==> src/rtl/seq_array_mult_if.sv <==
// Handshake and operand bundle for the sequential array multiplier.
// The master side issues Start with its operands; the slave side returns the
// product together with the Busy/Done status flags.
interface seq_array_mult_if #(
  parameter int N = 4
);
  logic           Start;
  logic           Tc;
  logic [N-1:0]   X;
  logic [N-1:0]   Y;
  logic [2*N-1:0] Z;
  logic           Busy;
  logic           Done;

  modport master (output Start, Tc, X, Y, input Z, Busy, Done);
  modport slave  (input Start, Tc, X, Y, output Z, Busy, Done);
endinterface

==> src/rtl/seq_array_mult.sv <==
// Sequential N x N shift-add multiplier, one multiplier bit per cycle.
// Handles unsigned and two's-complement operands, chosen per operation by Tc.
// For signed operation the MSB partial product is subtracted, because that bit
// carries weight -2^(N-1). Accumulation is modulo 2^(2N), so it cannot overflow.
module seq_array_mult #(
  parameter int N = 4
) (
  input  logic              Clk,
  input  logic              Reset_n,
  seq_array_mult_if.slave   bus
);

  localparam int CW = $clog2(N) + 1;

  typedef enum logic [1:0] {IDLE, RUN, DONE} state_t;

  state_t         state, state_next;
  logic [2*N-1:0] mcand;
  logic [2*N-1:0] acc;
  logic [2*N-1:0] acc_next;
  logic [N-1:0]   mplier;
  logic           tc_reg;
  logic [CW-1:0]  cnt;
  logic           last_iter;
  logic           accept;

  // Widen an operand to the product width: sign-extend for signed mode,
  // zero-extend otherwise.
  function automatic logic [2*N-1:0] extend(input logic [N-1:0] v, input logic tc);
    logic signed [N-1:0] sv;
    sv = $signed(v);
    extend = tc ? {{N{sv[N-1]}}, v} : {{N{1'b0}}, v};
  endfunction

  // A new operation is taken only from IDLE or DONE; Start during RUN is dropped.
  assign accept    = bus.Start && ((state == IDLE) || (state == DONE));
  assign last_iter = (cnt == CW'(N - 1));

  // State register.
  always_ff @(posedge Clk or negedge Reset_n) begin
    if (!Reset_n) state <= IDLE;
    else          state <= state_next;
  end

  // Next-state logic: RUN lasts exactly N cycles, DONE exactly one.
  always_comb begin
    state_next = state;
    case (state)
      IDLE:    if (bus.Start) state_next = RUN;
      RUN:     if (last_iter) state_next = DONE;
      DONE:    state_next = bus.Start ? RUN : IDLE;
      default: state_next = IDLE;
    endcase
  end

  // Accumulator update for the current multiplier bit; the final signed bit subtracts.
  always_comb begin
    acc_next = acc;
    if (mplier[0]) begin
      if (tc_reg && last_iter) acc_next = acc - mcand;
      else                     acc_next = acc + mcand;
    end
  end

  // Operand capture, shift-add iteration and result hand-off into Z.
  always_ff @(posedge Clk or negedge Reset_n) begin
    if (!Reset_n) begin
      mcand  <= '0;
      mplier <= '0;
      tc_reg <= 1'b0;
      acc    <= '0;
      cnt    <= '0;
      bus.Z  <= '0;
    end else if (accept) begin
      mcand  <= extend(bus.X, bus.Tc);
      mplier <= bus.Y;
      tc_reg <= bus.Tc;
      acc    <= '0;
      cnt    <= '0;
    end else if (state == RUN) begin
      acc    <= acc_next;
      mcand  <= mcand << 1;
      mplier <= mplier >> 1;
      if (last_iter) begin
        cnt   <= '0;
        bus.Z <= acc_next;
      end else begin
        cnt   <= cnt + CW'(1);
      end
    end
  end

  // Registered status flags decoded from the upcoming state, so neither has
  // a combinational path from the inputs and they can never overlap.
  always_ff @(posedge Clk or negedge Reset_n) begin
    if (!Reset_n) begin
      bus.Busy <= 1'b0;
      bus.Done <= 1'b0;
    end else begin
      bus.Busy <= (state_next == RUN);
      bus.Done <= (state_next == DONE);
    end
  end

endmodule
==> src/flat_wrapper.sv <==
// flat-port wrapper written by rule: the top's interface ports become plain ports
module seq_array_mult_flat 
#(
  parameter int N = 4
)
  (Clk, Reset_n, bus_Start, bus_Tc, bus_X, bus_Y, bus_Z, bus_Busy, bus_Done);
  seq_array_mult_if #(.N(N)) bus_i ();
  input  logic Clk;
  input  logic Reset_n;
  input wire logic [$bits(bus_i.Start)-1:0] bus_Start;
  input wire logic [$bits(bus_i.Tc)-1:0] bus_Tc;
  input wire logic [$bits(bus_i.X)-1:0] bus_X;
  input wire logic [$bits(bus_i.Y)-1:0] bus_Y;
  output wire logic [$bits(bus_i.Z)-1:0] bus_Z;
  output wire logic [$bits(bus_i.Busy)-1:0] bus_Busy;
  output wire logic [$bits(bus_i.Done)-1:0] bus_Done;
  assign bus_i.Start = bus_Start;
  assign bus_i.Tc = bus_Tc;
  assign bus_i.X = bus_X;
  assign bus_i.Y = bus_Y;
  assign bus_Z = bus_i.Z;
  assign bus_Busy = bus_i.Busy;
  assign bus_Done = bus_i.Done;
  seq_array_mult #(.N(N)) u_core (.Clk(Clk), .Reset_n(Reset_n), .bus(bus_i));
endmodule
==> config.mk <==
export PLATFORM = asap7
export DESIGN_NAME = seq_array_mult_flat
export DESIGN_NICKNAME = d
export VERILOG_FILES = /design/src/rtl/seq_array_mult_if.sv /design/src/rtl/seq_array_mult.sv /design/src/flat_wrapper.sv
export SDC_FILE = /design/constraint.sdc
export NUM_CORES = 1
export LEC_CHECK = 0
export ABC_AREA = 1
export BUFFER_PORTS_ARGS = -buffer_cell BUFx4_ASAP7_75t_R
export CAP_MARGIN = 20
export CORE_ASPECT_RATIO = 1.25
export CORE_UTILIZATION = 40
export CORNER = TC
export CTS_BUF_LIST = BUFx8_ASAP7_75t_R
export CTS_CLUSTER_DIAMETER = 20
export DETAILED_ROUTE_END_ITERATION = 8
export PLACE_DENSITY_LB_ADDON = 0.15
export SYNTH_ARGS = -nofsm -noshare
export SYNTH_HDL_FRONTEND = slang
export SYNTH_SLANG_ARGS = --single-unit
==> constraint.sdc <==
# times in ps, capacitances in fF
create_clock -name Clk -period 530 [get_ports Clk]
set_input_delay 26.5 -clock Clk [delete_from_list [all_inputs] [get_ports Clk]]
set_output_delay 26.5 -clock Clk [all_outputs]
set_load 1 [all_outputs]
# Yosys cells after proc, flatten, opt, wreduce, memory -nomap -nowiden
# Index checks and enable logic that the tools add are counted.
[totals]
ff_bits = 36
inputBits = 12
out_inout_bits = 10
wordCells = 40
[op_classes]
add_sub_neg = 3
eq_ne = 5
mux = 16
bitwise = 1
n_reduce_logical = 6
[ops]
columns = ["cell", "n"]
rows = [
  ["$mux W8", 7],
  ["$mux W3", 3],
  ["$add A8 B8 Y8", 1],
  ["$mux W4", 2],
  ["$sub A8 B8 Y8", 1],
  ["$pmux W2 S3", 1],
  ["$eq A2 B1 Y1 const B", 2],
  ["$eq A2 B2 Y1 const B", 2],
  ["$mux W2", 2],
  ["$add A3 B1 Y3 const B", 1],
  ["$eq A3 B2 Y1 const B", 1],
  ["$reduce_and A3 Y1", 1],
  ["$logic_and A1 B1 Y1", 2],
  ["$logic_not A2 Y1", 1],
  ["$reduce_bool A2 Y1", 1],
  ["$logic_or A1 B1 Y1", 1],
  ["$mux W1", 1],
  ["$not A1 Y1", 1],
]

# Depth between registers and ports, before layout
# Gate-level depths: netlist of the first run.
[logic_depth]
ltp_word = 6
mapped_depth = 13
ltp_nobuf = 12

# Least setup slack after synthesis of the first run
# Ideal clock, no wire load.
[synth_timing]
path_type = "flip-flop to flip-flop"
startpoint = "register u_core.cnt[0]"
endpoint = "register u_core.acc[6]"
setup_ps = 28.2
arrival_time_ps = 350.5
required_time_ps = 501.8
path_slack_ps = 151.3
stages_incl_launch_ff = 13
path_buffers = 0
period_less_slack_ps = 378.7
cell_sequence = "DFFASRHQNx1 > NOR2x2 > NAND2x2 > NOR2x2 > NOR2x1 > AO21x1 > FAx1 > NAND3x1 > OAI21x1 > AOI21x1 > XOR2x1 > AOI21x1 > OAI21x1"
[synth_via]
elab_chain_cells = 6
[synth_lines]
columns = ["item", "line_no", "rtl"]
rows = [
  ["start: declaration", "seq_array_mult.sv:23", "logic [CW-1:0] cnt;"],
  ["start signal: assignment", "seq_array_mult.sv:88", "cnt <= cnt + CW'(1);"],
  ["$eq A3 B2 Y1", "seq_array_mult.sv:37", "assign last_iter = (cnt == CW'(N - 1));"],
  ["$logic_and A1 B1 Y1", "seq_array_mult.sv:60", "if (tc_reg && last_iter) acc_next = acc - mcand;"],
  ["$mux W8", "seq_array_mult.sv:60", ""],
  ["$mux W8", "seq_array_mult.sv:59", "if (mplier[0]) begin"],
  ["$mux W8", "seq_array_mult.sv:80", "end else if (state == RUN) begin"],
  ["$mux W8", "seq_array_mult.sv:74", "end else if (accept) begin"],
  ["end signal: assignment", "seq_array_mult.sv:81", "acc <= acc_next;"],
  ["end: declaration", "seq_array_mult.sv:19", "logic [2*N-1:0] acc;"],
]
# No other way between the ends. The select of a mux whose other input is x is not followed.
# A chain may end at the register's enable or synchronous reset.

# Worst setup path in the final report of the first run
[layout_timing]
startpoint = "register u_core.cnt[0]"
endpoint = "register u_core.bus.Z[6] (netlist name)"
[layout_via]
elab_chain_cells = 4
elab_cells_between_ends = 5
cone_classes = "eq/ne (1); mux (2); reduce/logical (2)"
[layout_lines]
columns = ["item", "line_no"]
rows = [
  ["$eq A3 B2 Y1 *", "seq_array_mult.sv:37"],
  ["$logic_and A1 B1 Y1", "seq_array_mult.sv:60"],
  ["$mux W8", "seq_array_mult.sv:60"],
  ["$mux W8", "seq_array_mult.sv:59"],
]
# Every way passes the cells marked *; elsewhere a longest branch is shown, timed or not.

==> results.yml, run 1 <==
synthesis:
  synth_top_cells_by_count: "INVx1, DFFASRHQNx1, NOR2x1"
  yosysWarnings: 1
  async_flop_share_pct: 100
  ys_seq_area_share_pct: 37.9
  avgSynthCellArea_sq_um: 0.136
  synth_area_sq_um: 34.0
  ys_seq_elements: 34
  synth_cell_types: 28
  netlist_instances: 250
  synth_top_area_share_pct: 37.9
  synth_ff_type: "DFFASRHQNx1"
  synth_top_area_cell: "DFFASRHQNx1"
  synthTopCellsByArea: "DFFASRHQNx1, OAI21x1, NOR2x1"
  yosysMostFrequentCell: "INVx1"
sta:
  fin_skew_ps: 2.19
  maxSlewViolCount: 0
  worst_slack_ps: 132
  rsz0062_at_grt: "false"
  finalSetupViolations: 0
  worstMarginPinSlew_ps: 154
  relSlewSlack_pct: 51.9
  setup_tns_ps: 0
  period_share_pct: 75.2
  fmax_mhz: 2510
  period_minus_slack_ps: 398
  finalHoldViolations: 0
layout:
  fin_area_sq_um: 40.4
  area_growth_pct: 18.8
  fillerInstances: 464
  fin_nets: 317
  fin_util_pct: 49.3
  drive_gt1_share_pct: 18.0
  antenna-diode-count: 0
  reg_top3: "u_core.acc: 8 flops, u_core.bus.Z: 8 flops, u_core.mcand: 8 flops"
die:
  die_h_microns: 12.3
  rows: 37
  die_w_microns: 10.2
  initial_core_util_pct: 41.5
  dieArea_sq_um: 126
  core-area_sq_um: 82.0
  io_pins: 22
clock_tree:
  htreeDepth: 2
  cts_root_buffer: "BUFx8"
  cts.sinks: 34
  path_clk_slew_ps: 16
  cts_tree: "built"
  cts_inserted_buffers: 5
  clk_path_buf_depth: 2
  clkLatencyLatePin_ps: 48
critical_path:
  cp-start-kind: "register"
  rrSetupSlack_ps: 132
  slowest_stage: "DFFASRHQNx1"
  crit_path_frequent_cell: "AOI21x1"
  critPathCaptureType: "register"
  critPathRequiredTime_ps: 557
  critPathKind: "register to register"
  worstPathMaxFanout: 8
  cp_slowest_stage_delay_ps: 79
  crit_chain: "NOR2x2 > NAND2x2 > NOR2x2 > NOR2x1 > AO21x1 > FAx1 > NAND3x1 > OAI21x1 > AOI21x1 > XOR2x1 > AOI21x1 > AOI21x1"
  arrival_ps: 425
detailed_routing:
  drt-total-wl_microns: 669
  viasPerCell: 6.16
  vias: 2334
  avgRoutedWirePerCell_microns: 1.77
  dr.pass1.iters: 3
  ant_nets: 0
  drt_iter0_markers: 61
  drc_errors: 0
power_and_ir_drop:
  power.density_nw_per_um2: 15800
  peakVddDrop_v: 0.00300
  p_leak_nw: 24.6
grt:
  track_usage_pct: 6.98
  grt_pass1_vias: 2207
  grt_start_max_net_pins: 35
  grt_pass1_wl_mm: 1.09
  gr-total-overflow: 0
status:
  status: "finished, final reports clean"
placed_design:
  place_ws_ps: 134
  place.gp.congestion: 0.539
  dp_hpwl_microns: 497
  place_area_sq_um: 39.1
  portBuffers: 21
run:
  maxCapViolCount: 0
min_path:
  hold_class: "input port to async pin"
-- cell usage in the layout, fill, tap and decap left out, drive strengths merged --
cell type | Yosys | routed
AO21 | 15 | 15
XNOR2 | 1 | 1
AOI21 | 15 | 15
AO221 | 8 | 8
NAND3 | 8 | 8
OAI21 | 22 | 22
AO22 | 1 | 1
AND2 | 5 | 5
OA21 | 3 | 3
OAI22 | 3 | 3
NOR2 | 28 | 28
AO32 | 6 | 6
AND3 | 11 | 11
BUF | 8 | 28
FA | 1 | 1
OR3 | 3 | 3
DFFASRHQN | 34 | 34
XOR2 | 8 | 8
TIEHI | 1 | 34
NOR3 | 5 | 5
INV | 46 | 48
NAND2 | 18 | 18
-- path summary, 6_finish.rpt --
check	start	end	depth (start not counted)
max	u_core.cnt[0]	u_core.bus.Z[6]	12
max reg2reg	u_core.cnt[0]	u_core.bus.Z[6]	12
min in group Clk	bus_X[0]	u_core.mcand[0]	2
min reg2reg	u_core.acc[5]	u_core.acc[5]	1
min	Reset_n	u_core.mplier[3]	2
max in group asynchronous	Reset_n	u_core.bus.Z[6]	2
-- metal layers --
metal | GRT usage (%) | routed length, microns
M5 | 1.90 | 15
M3 | 15.5 | 389
M6 | 0 | 0
M2 | 14.1 | 234
M7 | 0 | 0
M4 | 2.14 | 30
-- logic make-up (layout without fill, tap and decap cells) --
family,count (synthesis),count (layout),synth area share [%]
fa+ha+maj,1,1,0.600
xor+xnor,9,9,4.33
buf+inv,54,76,7.80
simple gates,78,78,24.6
other cells,1,34,0.129
flops,34,34,37.9
compound gates,73,73,24.6
-- power by group --
group          internal [W]  leakage, nW  switching [W]
Sequential         0.000118         5.61      0.0000421
Clock             0.0000398         1.59      0.0000296
Combinational      0.000171         17.4       0.000236
-- worst max-delay path: cells and delay by family, from the launching register on --
kind,cells,cell delay (ps)
and+or+nand+nor,5,150
DFF,1,79
adders and majority gates,1,29
AOI/OAI and AO/OA,5,92
xor gates and xnor gates,1,24
-- final cells by class --
cell class	instances	area (sq um)	share of cell area, %
multi-input cells	161	18.4	45.6
flip-flops and latches	34	12.9	31.9
repair buffers	22	2.22	5.49
well taps	74	2.16	5.34
inverters	46	2.03	5.02
tie cells	34	1.49	3.68
clock buffers	6	1.05	2.60
clock inverters	2	0.146	0.361
-- per-stage QoR --
step                cells  total power (W)  hold WS (ps)
floorplan             283         0.000518          5.34
global placement      370         0.000567          45.5
detailed placement    370         0.000570          44.9
CTS                   379         0.000640          7.27
global route          379         0.000664          8.28
finish                379         0.000637          4.57
-- timing repair --
| action | in CTS | in global routing |
|---|---|---|
| endpoints found under the hold margin | 34 | 0 |
| gates resized for setup | 0 | 0 |
| hold buffers | 1 | 0 |
| setup endpoints to repair | 0 | 0 |
| setup buffers | 0 | 0 |
(Power assumes the default switching activity.)
==> inputs of run 2 (changes only) <==
clock period = 350 ps   (was 530 ps; I/O delays follow)
==> results.yml, run 2 (synthesis results as in run 1) <==
status:
  status: "finished, final reports clean"
power_and_ir_drop:
  peakVddDrop_v: 0.00478
  power.density_nw_per_um2: 23900
  p_leak_nw: 29.2
  power_w: 0.00104
  seq_power_share_pct: 21.7
  p_sw_w: 0.000478
  p_clk_share_pct: 8.8
  combinationalPowerShare_pct: 69.5
  p_sw_share_pct: 46.0
  p_int_w: 0.000561
min_path:
  hold_class: "input port to register"
  min_delay_path_depth: 2
  holdPathEnd: "u_core.mplier[2]"
  min_from: "bus_Y[2]"
grt:
  track_usage_pct: 7.10
  grt_pass1_wl_mm: 1.09
  gr-total-overflow: 0
  grt_start_max_net_pins: 34
  grt_pass1_vias: 2347
die:
  rows: 37
  io_pins: 22
  initial_core_util_pct: 41.5
  dieArea_sq_um: 126
  die_w_microns: 10.2
  core-area_sq_um: 82.0
  die_h_microns: 12.3
critical_path:
  critPathCaptureType: "register"
  critPathKind: "register to register"
  rrSetupSlack_ps: 11
  worstPathMaxFanout: 4
  rr_worst_depth: 11
  r2r-start: "u_core.cnt[0]"
  arrival_ps: 367
  critPathRequiredTime_ps: 377
  cp-start-kind: "register"
  r2r_end: "u_core.acc[4]"
detailed_routing:
  dr.pass1.iters: 3
  ant_nets: 0
  viasPerCell: 5.80
  avgRoutedWirePerCell_microns: 1.60
  wl_m2_microns: 228
  vias: 2406
  drc_errors: 0
  m4_length_microns: 29
  drt_iter0_markers: 16
  drt-total-wl_microns: 665
  m3_length_microns: 391
clock_tree:
  cts_root_buffer: "BUFx8"
  clkLatencyLatePin_ps: 48
  htreeDepth: 2
  cts_tree: "built"
  clk_path_buf_depth: 2
  cts.sinks: 34
  cts_inserted_buffers: 5
  path_clk_slew_ps: 15
run:
  maxCapViolCount: 0
layout:
  fin_util_pct: 53.1
  final_common_cell: "INVx1"
  fin_nets: 353
  antenna-diode-count: 0
  layout_common_cells: "INVx1, DFFASRHQNx1, TIEHIx1"
  area_growth_pct: 28.0
  drive_gt1_share_pct: 26.4
  reg_top3: "u_core.acc: 8 flops, u_core.bus.Z: 8 flops, u_core.mcand: 8 flops"
sta:
  fin_skew_ps: 2.35
  rsz0062_at_grt: "false"
  relSlewSlack_pct: 74.1
  maxSlewViolCount: 0
  finalHoldViolations: 0
  worstMarginPinSlew_ps: 82.9
  hold-worst-slack_ps: 4.51
  fmax_mhz: 2950
  finalSetupViolations: 0
  period_share_pct: 97.0
  period_minus_slack_ps: 339
placed_design:
  portBuffers: 21
  place.gp.congestion: 0.539
  dp_hpwl_microns: 522
run 2: area by class of cell:
class / instances / area, sq um
fillers: 458 / 38.5
multi-input cells: 161 / 18.5
flip-flops and latches: 34 / 12.9
repair buffers: 58 / 5.45
well taps: 74 / 2.16
inverters: 46 / 2.03
tie cells: 34 / 1.49
clock buffers: 5 / 0.875
clock inverters: 3 / 0.160
run 2: worst max-delay path by stage:
stage	endpoint	slack, ps	startpoint
finish	u_core.acc[4]	11	u_core.cnt[0]
global route	u_core.bus.Z[5]	0.7	u_core.cnt[1]
CTS	u_core.acc[7]	4	u_core.mcand[1]
detailed placement	u_core.acc[7]	1	u_core.mcand[1]
global placement	u_core.acc[7]	3	u_core.mcand[1]
floorplan	u_core.acc[6]	-17	u_core.cnt[0]
run 2: what timing repair did:
item | 4_1_cts | 5_1_grt
gates resized for setup | 0 | 2
hold endpoints to repair | 34 | 2
hold buffers | 3 | 2
setup buffers | 0 | 11
setup endpoints to repair | 0 | 8
run 2: stage by stage:
stage          setup TNS (ps)  instances  setup WS [ps]  area, sq um
5_1_grt                     0        415          0.664         43.5
3_3_place_gp                0        391           2.80         41.0
3_5_place_dp                0        391           1.38         41.0
6_report                    0        415           10.6         43.5
4_1_cts                     0        402           4.45         42.3
2_1_floorplan           -63.0        283          -17.3         35.4
run 2: critical path, cell delays in order (launching register included):
cell and delay, ps:
DFFASRHQNx1 70, NOR2x2 24, NAND2x2 15, NOR2x2 19, NOR2x1 16, AO21x1 27
FAx1 34, NAND3x1 20, OAI21x1 21, XOR2x2 30, OA21x2 27, OAI22x1 13
run 2: power groups by stage:
stage	clock [W]	combinational (W)	sequential, W
final	0.0000914	0.000722	0.000226
after global routing	0.0000978	0.000758	0.000230
after CTS	0.0000933	0.000690	0.000233
after detailed placement	0	0.000688	0.000236
after global placement	0	0.000685	0.000235
after floorplan	0	0.000564	0.000221
run 2: routing by layer:
layer | vias up | part of all wire [%] | GRT usage (%)
M7 | - | 0 | 0
M6 | 0 | 0 | 0
M5 | 0 | 2.4 | 2.17
M4 | 17 | 4.4 | 1.90
M3 | 66 | 59 | 16.4
M2 | 1355 | 34 | 13.6
M1 | 968 | - | -
==> inputs of run 3 (changes only) <==
RECOVER_POWER = 50   (was unset)
==> results.yml, run 3 (synthesis results as in run 1) <==
status:
  status: "finished, final reports clean"
layout:
  layout_common_cells: "INVx1, DFFASRHQNx1, TIEHIx1"
  drive_gt1_share_pct: 26.4
  antenna-diode-count: 0
  final_common_cell: "INVx1"
  fin_area_sq_um: 43.5
  area_growth_pct: 27.9
  fin_cells: 415
  reg_top3: "u_core.acc: 8 flops, u_core.bus.Z: 8 flops, u_core.mcand: 8 flops"
  fin_nets: 353
sta:
  finalHoldViolations: 0
  period_share_pct: 97.0
  fmax_mhz: 2950
  rsz0062_at_grt: "false"
  maxSlewViolCount: 0
  fin_skew_ps: 2.35
  period_minus_slack_ps: 339
  worstMarginPinSlew_ps: 148
  hold-worst-slack_ps: 4.51
  relSlewSlack_pct: 53.7
  setup_tns_ps: 0
  finalSetupViolations: 0
min_path:
  hold_class: "input port to register"
clock_tree:
  cts_root_buffer: "BUFx8"
  path_clk_slew_ps: 15
  cts_tree: "built"
  clkLatencyLatePin_ps: 48
  htreeDepth: 2
  clk_path_buf_depth: 2
  cts_inserted_buffers: 5
  cts.sinks: 34
die:
  initial_core_util_pct: 41.5
  rows: 37
  dieArea_sq_um: 126
  core-area_sq_um: 82.0
  die_h_microns: 12.3
  die_w_microns: 10.2
  io_pins: 22
detailed_routing:
  ant_nets: 0
  wl_m2_microns: 228
  m4_length_microns: 29
  drt_iter0_markers: 16
  vias: 2406
  m3_length_microns: 391
  avgRoutedWirePerCell_microns: 1.60
  drt-total-wl_microns: 665
  dr.pass1.iters: 3
  viasPerCell: 5.80
  drc_errors: 0
critical_path:
  critPathKind: "register to register"
  arrival_ps: 367
  critPathCaptureType: "register"
  critPathRequiredTime_ps: 377
  cp-start-kind: "register"
  worstPathMaxFanout: 4
placed_design:
  place_area_sq_um: 41.0
  place.gp.congestion: 0.539
  dp_cells: 391
  portBuffers: 21
  dp_hpwl_microns: 522
grt:
  grt_pass1_vias: 2347
  gr-total-overflow: 0
  grt_start_max_net_pins: 34
  track_usage_pct: 7.10
  grt_pass1_wl_mm: 1.09
run:
  maxCapViolCount: 0
power_and_ir_drop:
  power.density_nw_per_um2: 23900
  peakVddDrop_v: 0.00478
  p_leak_nw: 29.2
## run 3: cell count changes in the layout (fill, tap and decap cells not counted)
cell   change
BUFx2      +1
BUFx4      -1
## run 3: what timing repair did
| action | in CTS | in global routing |
|---|---|---|
| gates resized for setup | 0 | 2 |
| hold buffers | 3 | 2 |
| setup endpoints to repair | 0 | 8 |
| setup buffers | 0 | 11 |
| endpoints found under the hold margin | 34 | 2 |
## run 3: path summary, 6_finish.rpt
kind                                from               end  slack (ps)  cells past startpoint
min in group asynchronous        Reset_n  u_core.mplier[2]          25                      3
max in group asynchronous        Reset_n   u_core.mcand[0]         250                      4
hold reg to reg            u_core.acc[5]     u_core.acc[5]          57                      1
hold / removal                  bus_Y[2]  u_core.mplier[2]           5                      2
setup / recovery           u_core.cnt[0]     u_core.acc[4]          11                     11
setup reg to reg           u_core.cnt[0]     u_core.acc[4]          11                     11
## run 3: worst max-delay path: stages (launching register included)
cell and delay [ps]:
DFFASRHQNx1 70, NOR2x2 24, NAND2x2 15, NOR2x2 19, NOR2x1 16, AO21x1 27
FAx1 34, NAND3x1 20, OAI21x1 21, XOR2x2 30, OA21x2 27, OAI22x1 13
## run 3: final cells by class
type | instances | area [sq um]
tie | 34 | 1.49
sequential | 34 | 12.9
clock buffer | 5 | 0.875
inverter | 46 | 2.03
timing repair buffer | 58 | 5.42
fill | 459 | 38.5
tap | 74 | 2.16
multi-input combinational | 161 | 18.5
clock inverter | 3 | 0.160
## run 3: stage by stage
step                      power, W  util [%]  worst slack [ps]
final                      0.00104      53.0              10.6
after global routing       0.00109      53.0             0.664
after CTS                  0.00102      51.5              4.45
after floorplan           0.000784         -             -17.3
after global placement    0.000921      50.0              2.80
after detailed placement  0.000923      50.0              1.38
## run 3: where the power goes
part	switching, W	leakage, nW	internal (W)
Combinational	0.000390	22.2	0.000331
Sequential	0.0000470	5.61	0.000179
Clock	0.0000407	1.32	0.0000507
## run 3: routing by layer
layer / vias up / share of wire, % / track usage [%]
M1: 968 / - / -
M2: 1355 / 34 / 13.6
M3: 66 / 59 / 16.4
M4: 17 / 4.4 / 1.90
M5: 0 / 2.4 / 2.17
M6: 0 / 0 / 0
M7: - / 0 / 0
